`src/rtl/braille_pkg.sv`:
```
// Shared constants and types for the Braille key front end and its consumers.
package braille_pkg;

  // Six dot keys; bit 0 is dot 1. Downstream compare logic sizes its
  // pattern registers from this constant.
  localparam int BRAILLE_NKEYS = 6;

  // Default debounce window in 1 ms ticks.
  localparam int BRAILLE_DEB_MS = 20;

  // Counter width that comfortably holds the default window.
  localparam int BRAILLE_CNT_W = 5;

  // Chord capture FSM states.
  typedef enum logic [0:0] {
    CH_IDLE    = 1'b0,
    CH_COLLECT = 1'b1
  } chord_state_e;

  // Encoded state values for consumers that only see the raw debug bit.
  localparam logic [0:0] ST_IDLE    = 1'b0;
  localparam logic [0:0] ST_COLLECT = 1'b1;

endpackage

```
`src/rtl/key_debounce_ch.sv`:
```
// One key channel: 2-flop synchroniser (inverting the active-low key),
// a tick counter that must see DEB_MS uninterrupted 1 ms ticks before a
// level change is accepted, and a mismatch flag used to run the timer.
module key_debounce_ch #(
  parameter int DEB_MS = 20,
  parameter int CNT_W  = 5
) (
  input  logic clk,
  input  logic rst,
  input  logic key_n,
  input  logic tick_1ms,
  output logic stable,
  output logic mismatch
);

  localparam logic [CNT_W-1:0] CNT_LAST = CNT_W'(DEB_MS - 1);

  logic             sync1_q, sync1_d;
  logic             sync2_q, sync2_d;
  logic             stable_q, stable_d;
  logic [CNT_W-1:0] cnt_q, cnt_d;

  // Next-state: synchronise, then count ticks while the synchronised level
  // disagrees with the accepted level. Agreement clears the count even on a
  // tick, so any bounce back restarts the window.
  always_comb begin
    sync1_d  = ~key_n;
    sync2_d  = sync1_q;
    stable_d = stable_q;
    cnt_d    = cnt_q;
    if (sync2_q == stable_q) begin
      cnt_d = '0;
    end else if (tick_1ms) begin
      if (cnt_q == CNT_LAST) begin
        stable_d = sync2_q;
        cnt_d    = '0;
      end else begin
        cnt_d = cnt_q + CNT_W'(1);
      end
    end
  end

  // Channel registers; synchroniser resets to the released level.
  always_ff @(posedge clk) begin
    if (!rst) begin
      sync1_q  <= 1'b0;
      sync2_q  <= 1'b0;
      stable_q <= 1'b0;
      cnt_q    <= '0;
    end else begin
      sync1_q  <= sync1_d;
      sync2_q  <= sync2_d;
      stable_q <= stable_d;
      cnt_q    <= cnt_d;
    end
  end

  assign stable   = stable_q;
  assign mismatch = sync2_q ^ stable_q;

endmodule

```
`src/rtl/braille_key_debounce.sv`:
```
// Debounce for the six Braille dot keys plus chord capture.
// A chord is the OR of every key level seen from the first accepted press
// until all keys are accepted as released.
//
// Handshake: chord is stable whenever chord_valid = 1. chord_valid stays
// high until a cycle with chord_ack = 1; it drops on the following edge
// unless a new chord completes in that same cycle, in which case the new
// chord replaces the old one and chord_valid stays high. A chord completing
// while the previous one is pending and unacknowledged is dropped and
// signalled by a one-cycle overrun pulse. chord_ack with chord_valid = 0 has
// no effect.
module braille_key_debounce
  import braille_pkg::*;
#(
  parameter int NKEYS  = BRAILLE_NKEYS,
  parameter int DEB_MS = BRAILLE_DEB_MS,
  parameter int CNT_W  = BRAILLE_CNT_W
) (
  input  logic             clk,
  input  logic             rst,
  input  logic [NKEYS-1:0] key_n,
  input  logic             tick_1ms,
  output logic             tick_en,
  output logic [NKEYS-1:0] key_state,
  output logic [NKEYS-1:0] chord,
  output logic             chord_valid,
  input  logic             chord_ack,
  output logic             overrun,
  output logic             fsm_state_dbg
);

  logic [NKEYS-1:0] stable;
  logic [NKEYS-1:0] mismatch;

  for (genvar g = 0; g < NKEYS; g++) begin : g_ch
    key_debounce_ch #(
      .DEB_MS (DEB_MS),
      .CNT_W  (CNT_W)
    ) u_ch (
      .clk      (clk),
      .rst      (rst),
      .key_n    (key_n[g]),
      .tick_1ms (tick_1ms),
      .stable   (stable[g]),
      .mismatch (mismatch[g])
    );
  end

  assign key_state = stable;

  // ---------------------------------------------------------------------
  // Timer enable: registered OR of all channel mismatches.
  // ---------------------------------------------------------------------
  logic tick_en_q, tick_en_d;

  // Timer runs whenever any channel has an unresolved level change.
  always_comb begin
    tick_en_d = |mismatch;
  end

  // Timer enable register.
  always_ff @(posedge clk) begin
    if (!rst) begin
      tick_en_q <= 1'b0;
    end else begin
      tick_en_q <= tick_en_d;
    end
  end

  assign tick_en = tick_en_q;

  // ---------------------------------------------------------------------
  // Chord FSM: IDLE waits for any held key, COLLECT ORs key levels until
  // all keys are released, then fires a completion event.
  // ---------------------------------------------------------------------
  chord_state_e     state_q, state_d;
  logic [NKEYS-1:0] accum_q, accum_d;
  logic             done;

  // FSM next-state and accumulator update.
  always_comb begin
    state_d = state_q;
    accum_d = accum_q;
    done    = 1'b0;
    case (state_q)
      CH_IDLE: begin
        accum_d = '0;
        if (|stable) begin
          state_d = CH_COLLECT;
          accum_d = stable;
        end
      end
      CH_COLLECT: begin
        if (stable == '0) begin
          state_d = CH_IDLE;
          accum_d = '0;
          done    = 1'b1;
        end else begin
          accum_d = accum_q | stable;
        end
      end
      default: begin
        state_d = CH_IDLE;
        accum_d = '0;
      end
    endcase
  end

  // FSM registers.
  always_ff @(posedge clk) begin
    if (!rst) begin
      state_q <= CH_IDLE;
      accum_q <= '0;
    end else begin
      state_q <= state_d;
      accum_q <= accum_d;
    end
  end

  assign fsm_state_dbg = state_q;

  // ---------------------------------------------------------------------
  // Output holding register and handshake.
  // ---------------------------------------------------------------------
  logic [NKEYS-1:0] chord_q, chord_d;
  logic             chord_valid_q, chord_valid_d;
  logic             overrun_q, overrun_d;

  // Completion loads the holding register if it is free or being freed this
  // cycle; otherwise the new chord is lost and overrun pulses.
  always_comb begin
    chord_d       = chord_q;
    chord_valid_d = chord_valid_q;
    overrun_d     = 1'b0;
    if (done) begin
      if (!chord_valid_q || chord_ack) begin
        chord_d       = accum_q;
        chord_valid_d = 1'b1;
      end else begin
        overrun_d = 1'b1;
      end
    end else if (chord_ack && chord_valid_q) begin
      chord_valid_d = 1'b0;
    end
  end

  // Output registers.
  always_ff @(posedge clk) begin
    if (!rst) begin
      chord_q       <= '0;
      chord_valid_q <= 1'b0;
      overrun_q     <= 1'b0;
    end else begin
      chord_q       <= chord_d;
      chord_valid_q <= chord_valid_d;
      overrun_q     <= overrun_d;
    end
  end

  assign chord       = chord_q;
  assign chord_valid = chord_valid_q;
  assign overrun     = overrun_q;

endmodule

```
`config.mk`:
```
export PLATFORM = ihp-sg13g2
export DESIGN_NAME = braille_key_debounce
export DESIGN_NICKNAME = d
export VERILOG_FILES = /design/src/rtl/braille_pkg.sv /design/src/rtl/key_debounce_ch.sv /design/src/rtl/braille_key_debounce.sv
export SDC_FILE = /design/constraint.sdc
export NUM_CORES = 1
export LEC_CHECK = 0
export BUFFER_PORTS_ARGS = -buffer_cell sg13g2_buf_2
export CAP_MARGIN = 15
export CORE_ASPECT_RATIO = 0.75
export CORE_MARGIN = 17
export CORE_UTILIZATION = 25
export CTS_CLUSTER_DIAMETER = 200
export DETAILED_ROUTE_END_ITERATION = 10
export PLACE_DENSITY = 0.47
export SYNTH_ARGS = -nofsm -noshare
export SYNTH_HDL_FRONTEND = slang
export SYNTH_HIERARCHICAL = 1
export SYNTH_SLANG_ARGS = --single-unit
```
`constraint.sdc`:
```
create_clock -name clk -period 1.05 [get_ports clk]
set_clock_uncertainty 0.1 [all_clocks]
set_input_delay 0 -clock clk [delete_from_list [all_inputs] [get_ports clk]]
set_output_delay 0 -clock clk [all_outputs]
set_load 0.03 [all_outputs]
```
# After elaboration in Yosys (flattened, before gate mapping)
# Cells that the tools add are included.
# op_classes
n_addsub	6
eq_ne	13
mux	18
bitwise_logic	21
n_reduce_logical	22
# op_table
operator	count
adder 5 x 1 -> 5 bit, second input constant	6
equality test 5 bit, second input constant	6
2-to-1 mux 5 bit	6
AND reduction 3 bit	6
inverter 1 bit	14
2-to-1 mux 6 bit	2
one-hot mux 6 bit (2 select lines)	1
OR reduction 2 bit	6
OR reduction 6 bit	2
2-to-1 mux 1 bit	8
equality test 1 bit	6
zero test 6 bit	1
bitwise OR 6 bit	1
AND reduction 2 bit	3
XOR 1 bit	6
!= test 2 x 1 -> 1 bit, second input constant	1
one-hot mux 1 bit (2 select lines)	1
nonzero test 2 bit	1
logical AND 1 bit	1
zero test 1 bit	1
logical OR 1 bit	1
# word_totals
elab_cells	110
register_bits	64
out_inout_bits	16
inputBits	10

# Longest topological paths before layout
# depth
ltp_word	5
ltp_mapped	4
mapped_depth_nobuf	4

# Hierarchy
# Netlist, hierarchy kept.
# modules_own_cells
module	cells_per_inst	seq_area_each_um2	instances	area_each_um2
key_debounce_ch	36	391.9	6	669.5
braille_key_debounce	62	783.8	1	1282.8

# Worst setup path after synthesis
# OpenSTA, ideal clock, no wires.
# synth_timing
path_type	reg2reg
from	register g_ch[4].u_ch.stable_q
to	register chord_q[0], in the netlist chord[0]
path_buffers	1
path_slack_ns	-0.082
arrival_time_ns	0.910
setup_ns	0.122
period_less_slack_ns	1.132
required_time_ns	0.828
stages_incl_launch_ff	5
cell_sequence	dfrbpq_1 nor4_2 and4_1 buf_8 mux2_1
# synth_between
elab_chain_cells	4
# synth_lines
item	line_no	rtl
from (decl)	key_debounce_ch.sv:20	logic stable_q, stable_d;
from (signal assigned)	key_debounce_ch.sv:53	stable_q <= stable_d;
zero test 6 bit	braille_key_debounce.sv:94	if (stable == '0) begin
2-to-1 mux 1 bit	braille_key_debounce.sv:94	
2-to-1 mux 1 bit	braille_key_debounce.sv:85	case (state_q)
AND reduction 2 bit (no source line)	n/a	
to (signal assigned)	braille_key_debounce.sv:154	chord_q <= chord_d;
to (decl)	braille_key_debounce.sv:125	logic [NKEYS-1:0] chord_q, chord_d;
# No other way between the ends.
# A chain may end at the register's enable or synchronous reset.

# Final worst setup path
# layout_timing
from	input port rst
to	register g_ch[1].u_ch.sync1_q
# layout_lines
item	line_no	rtl
from (decl)	braille_key_debounce.sv:20	input logic rst,
to (signal assigned)	key_debounce_ch.sv:51	sync1_q <= sync1_d;
to (decl)	key_debounce_ch.sv:18	logic sync1_q, sync1_d;
# No word-level cell between the ends.

==> Flow_metrics.wiki <==
{| class="wikitable"
! Metric !! Value
|-
| Delay of the slowest critical-path stage || 0.37 ns
|-
| Top Ports || 26
|-
| Top achievable clock speed || 997 MHz
|-
| Critical path launch point type || input port
|-
| Flop and latch count out of synthesis || 64
|-
| Largest net degree at the start of global routing || 17
|-
| Slowest-stage cell, CP || sg13g2_dlygate4sd3_1
|-
| Count of synthesis-stage warnings from yosys || 9
|-
| Clk root buf || sg13g2_buf_8
|-
| Floorplan row count || 32
|-
| GP Congestion || 0.469
|-
| Worst slack at placement || -0.00613 ns
|-
| Portion of total power attributed to combinational logic || 0.023
|-
| Count of buffer and inverter cells on the critical path || 5
|-
| Wire length of the first global-routing pass || about 13000 um
|-
| Antenna-violating nets left || 0
|-
| Cell class contributing the biggest share of worst-path delay || buffers and inverters
|-
| Core Region || 0.0203 mm^2
|-
| Final setup violating endpoints || 0
|-
| Die ar. || 0.0324 mm^2
|-
| Clock Power Share || 0.488
|-
| Clock slew at the register clock pins of the worst setup and hold paths || 0.03 ns
|-
| Mapped Avg Cell Area || 19.1 um^2
|-
| Number of clock buffers inserted by TritonCTS || 17
|-
| Post-detail-place hpwl || 6260 um
|-
| Combined area of the multi-input logic cells || 0.00202 mm^2
|-
| Highest net fanout along the worst path || 8
|-
| Share of power burned in registers || 0.489
|-
| Critical Path RT || 1.13 ns
|-
| Filler cells || roughly 1300
|-
| Sequence of cells on the critical path || dlygate4sd3_1 > buf_2 > buf_8 > buf_1 > nor2b_1 > dlygate4sd3_1
|-
| Via count || 2188
|-
| Psw || 1.01 mW
|-
| Final number of hold-violating endpoints || 0
|-
| Per-cell routed wire length || 19.0 um
|-
| Post-route cell area || 0.00730 mm^2
|-
| HP Class || in2reg
|-
| Metal2 WL || 4060 um
|-
| Share of synthesized area occupied by flip-flops and latches || 0.592
|-
| Quantity of I/O buffers inserted on ports || 25
|-
| Synth-to-layout area growth || 37.8%
|-
| Max-capacitance violation count || 0
|-
| VDD IR-drop max || between 8 and 9 mV
|-
| Total wirelength of the detailed-routed design || 8310 um
|-
| Time the final worst path needs with I/O delays and setup || 1.00 ns
|-
| Area occupied by registers || roughly 0.0031 mm^2
|-
| Data arrival time at the worst-slack endpoint || 1.08 ns
|-
| Sum of Metal4 wire segment lengths after detailed routing || approximately 40 um
|-
| Number of search-and-repair iterations in the first detailed-routing pass || 4
|-
| Switching share of power || 0.148
|-
| Insertion delay of the later-clocked pin in the worst-skew pair || 0.30 ns
|-
| Violated checks || fanout limit
|-
| Post-synthesis cell count || 278
|-
| P per Cell Area || 936 mW/mm^2
|-
| RSZ-0062 raised after global routing || yes
|-
| Number of buffers between clock root and the deepest sink || 2
|-
| Combined area of all synthesized cells || 0.00530 mm^2
|-
| Ratio of cells with drive above 1 in the final layout || 0.140
|-
| Pin slew with the least headroom to its limit || 0.172 ns
|-
| Non-filler instance count after layout || 437
|-
| Hold slack final || 0.0771 ns
|-
| Top routing layer used || Metal4
|-
| Leakage power || 852 nW
|-
| Horiz. Die Dim || 202 um
|-
| Number of global-route vias before repair || 2288
|-
| Most numerous cell on the critical path || sg13g2_dlygate4sd3_1
|-
| Worst Path Class, Setup || in2reg
|-
| Pins over their fanout limit || 1
|-
| Worst max-slew margin expressed relative to the limit || 0.932
|-
| Number of nets in the final layout || roughly 440
|-
| Post-DR vias/cell || about 5
|-
| Number of clock sinks || 64
|-
| Vertical die dimension || 160 um
|-
| Number of H-tree levels || 4
|-
| Setup ws final || 0.0472 ns
|-
| Initial antenna violation count || 0
|-
| Final clock period utilization by the worst path || 0.955
|-
| Crit. End Element || register
|-
| Count of distinct cell types in the synthesized netlist || 22
|-
| Initial Util || 0.262
|-
| CTS tree || built
|-
| Residual DRC || 0
|-
| Metal3 wire len || 4210 um
|-
| Iteration-0 DRC Markers || 64
|-
| Inserted Diodes || 0
|-
| Global-route congestion overflow total || 0
|-
| Most used flip-flop cell after synthesis || sg13g2_dfrbpq_1
|-
| Max Transition Viols Final || 0
|-
| Pint || a little under 6 mW
|-
| Global-route total usage across every layer || 0.0374
|-
| Cell Area, Placed || 0.00621 mm^2
|-
| Status || finished with violations
|-
| Cell count after placement || 394
|-
| Total number of tap cells || 0
|}
==> logic make-up (layout without fill, tap and decap cells) <==
group,count (synthesis),count (layout),share of synthesized area
buffers and inverters,15,117,0.0192
multiplexers,12,12,0.0411
other,7,64,0.00959
AND/OR/NAND/NOR,123,123,0.216
flip-flops,64,64,0.592
AO/OA/AOI/OAI,33,33,0.0565
XOR/XNOR,24,24,0.0657
==> power groups by stage <==
stage	clock network (mW)	registers, mW	logic, mW
after floorplan	0	3.37	0.0566
after global placement	0	3.37	0.119
after detailed placement	0	3.37	0.119
after CTS	3.41	3.34	0.144
after global routing	3.52	3.34	0.176
final	3.34	3.34	0.156
==> state kept, by name, indices dropped and copies added, names as in the netlist <==
register	flops
g_ch.u_ch/sync2_q	6
overrun	1
g_ch.u_ch/sync1_q	6
fsm_state_dbg	1
chord	6
accum_q	6
chord_valid	1
g_ch.u_ch/cnt_q	30
tick_en	1
g_ch.u_ch/stable	6
==> routing by layer <==
metal | global-route usage | vias up
Metal1 | - | 1231
Metal2 | 0.0824 | 951
Metal4 | 0 | 0
Metal3 | 0.0686 | 6
Metal5 | 0 | -
==> what timing repair did <==
action | CTS | global route
endpoints found under the hold margin | 25 | 0
pin swaps | 0 | 3
gates cloned | 0 | 0
setup buffers | 0 | 2
hold buffers | 11 | 0
setup endpoints to repair | 3 | 22
resized for setup | 1 | 9
==> area by class of cell <==
type | instances | area share
Multi-Input combinational cell | 192 | 0.276
Sequential cell | 64 | 0.430
Clock buffer | 30 | 0.116
Inverter | 13 | 0.00969
Timing Repair Buffer | 74 | 0.105
Tie cell | 64 | 0.0636
==> metrics by stage <==
stage,util,total power [mW],TNS (ns)
after floorplan,-,3.43,-0.170
after global placement,0.306,3.49,-0.000505
after detailed placement,0.306,3.49,-0.0172
after CTS,0.357,6.90,0
after global routing,0.360,7.04,-0.120
final,0.360,6.83,0
==> cells in the mapped netlist (all sizes together), types with 12 or more instances <==
cell type,n,area (um^2)
nor3,19,172
and2,24,218
nand2,12,87.1
nor2,32,232
inv,13,70.8
o21ai,12,109
nor2b,12,109
mux2,12,218
xnor2,12,174
xor2,12,174
a21oi,21,191
dfrbpq,64,3140
==> worst reg2reg max path: stages (launching register included) <==
cell and delay, ns:
sg13g2_dfrbpq_2 0.18, sg13g2_nor4_2 0.16, sg13g2_and4_2 0.27, sg13g2_mux2_1 0.18
==> worst paths after layout <==
kind | slack, ns | cells past startpoint | from | to
min | 0.08 | 3 | key_n[4] | g_ch[4].u_ch/sync1_q$_SDFF_PN0_
max reg2reg | 0.05 | 3 | g_ch[5].u_ch/stable$_SDFFE_PN0P_ | chord[3]$_SDFFE_PN0P_
max | 0.05 | 6 | rst | g_ch[1].u_ch/sync1_q$_SDFF_PN0_
min reg2reg | 0.16 | 1 | g_ch[1].u_ch/sync1_q$_SDFF_PN0_ | g_ch[1].u_ch/sync2_q$_SDFF_PN0_
==> layout by cell type, fill, tap and decap left out, types with 5 or more instances in the layout <==
cell type and count:
sg13g2_a21oi_1 21, sg13g2_and2_1 24, sg13g2_buf_1 44, sg13g2_buf_16 16
sg13g2_buf_2 26, sg13g2_buf_8 5, sg13g2_dfrbpq_1 61, sg13g2_dlygate4sd3_1 11
sg13g2_inv_1 13, sg13g2_mux2_1 12, sg13g2_nand2_1 11, sg13g2_nand3_1 7
sg13g2_nand4_1 6, sg13g2_nor2_1 32, sg13g2_nor2b_1 12, sg13g2_nor3_1 19
sg13g2_nor4_2 7, sg13g2_o21ai_1 12, sg13g2_tiehi 64, sg13g2_xnor2_1 12
sg13g2_xor2_1 12
Power figures use the tool's default switching activity.
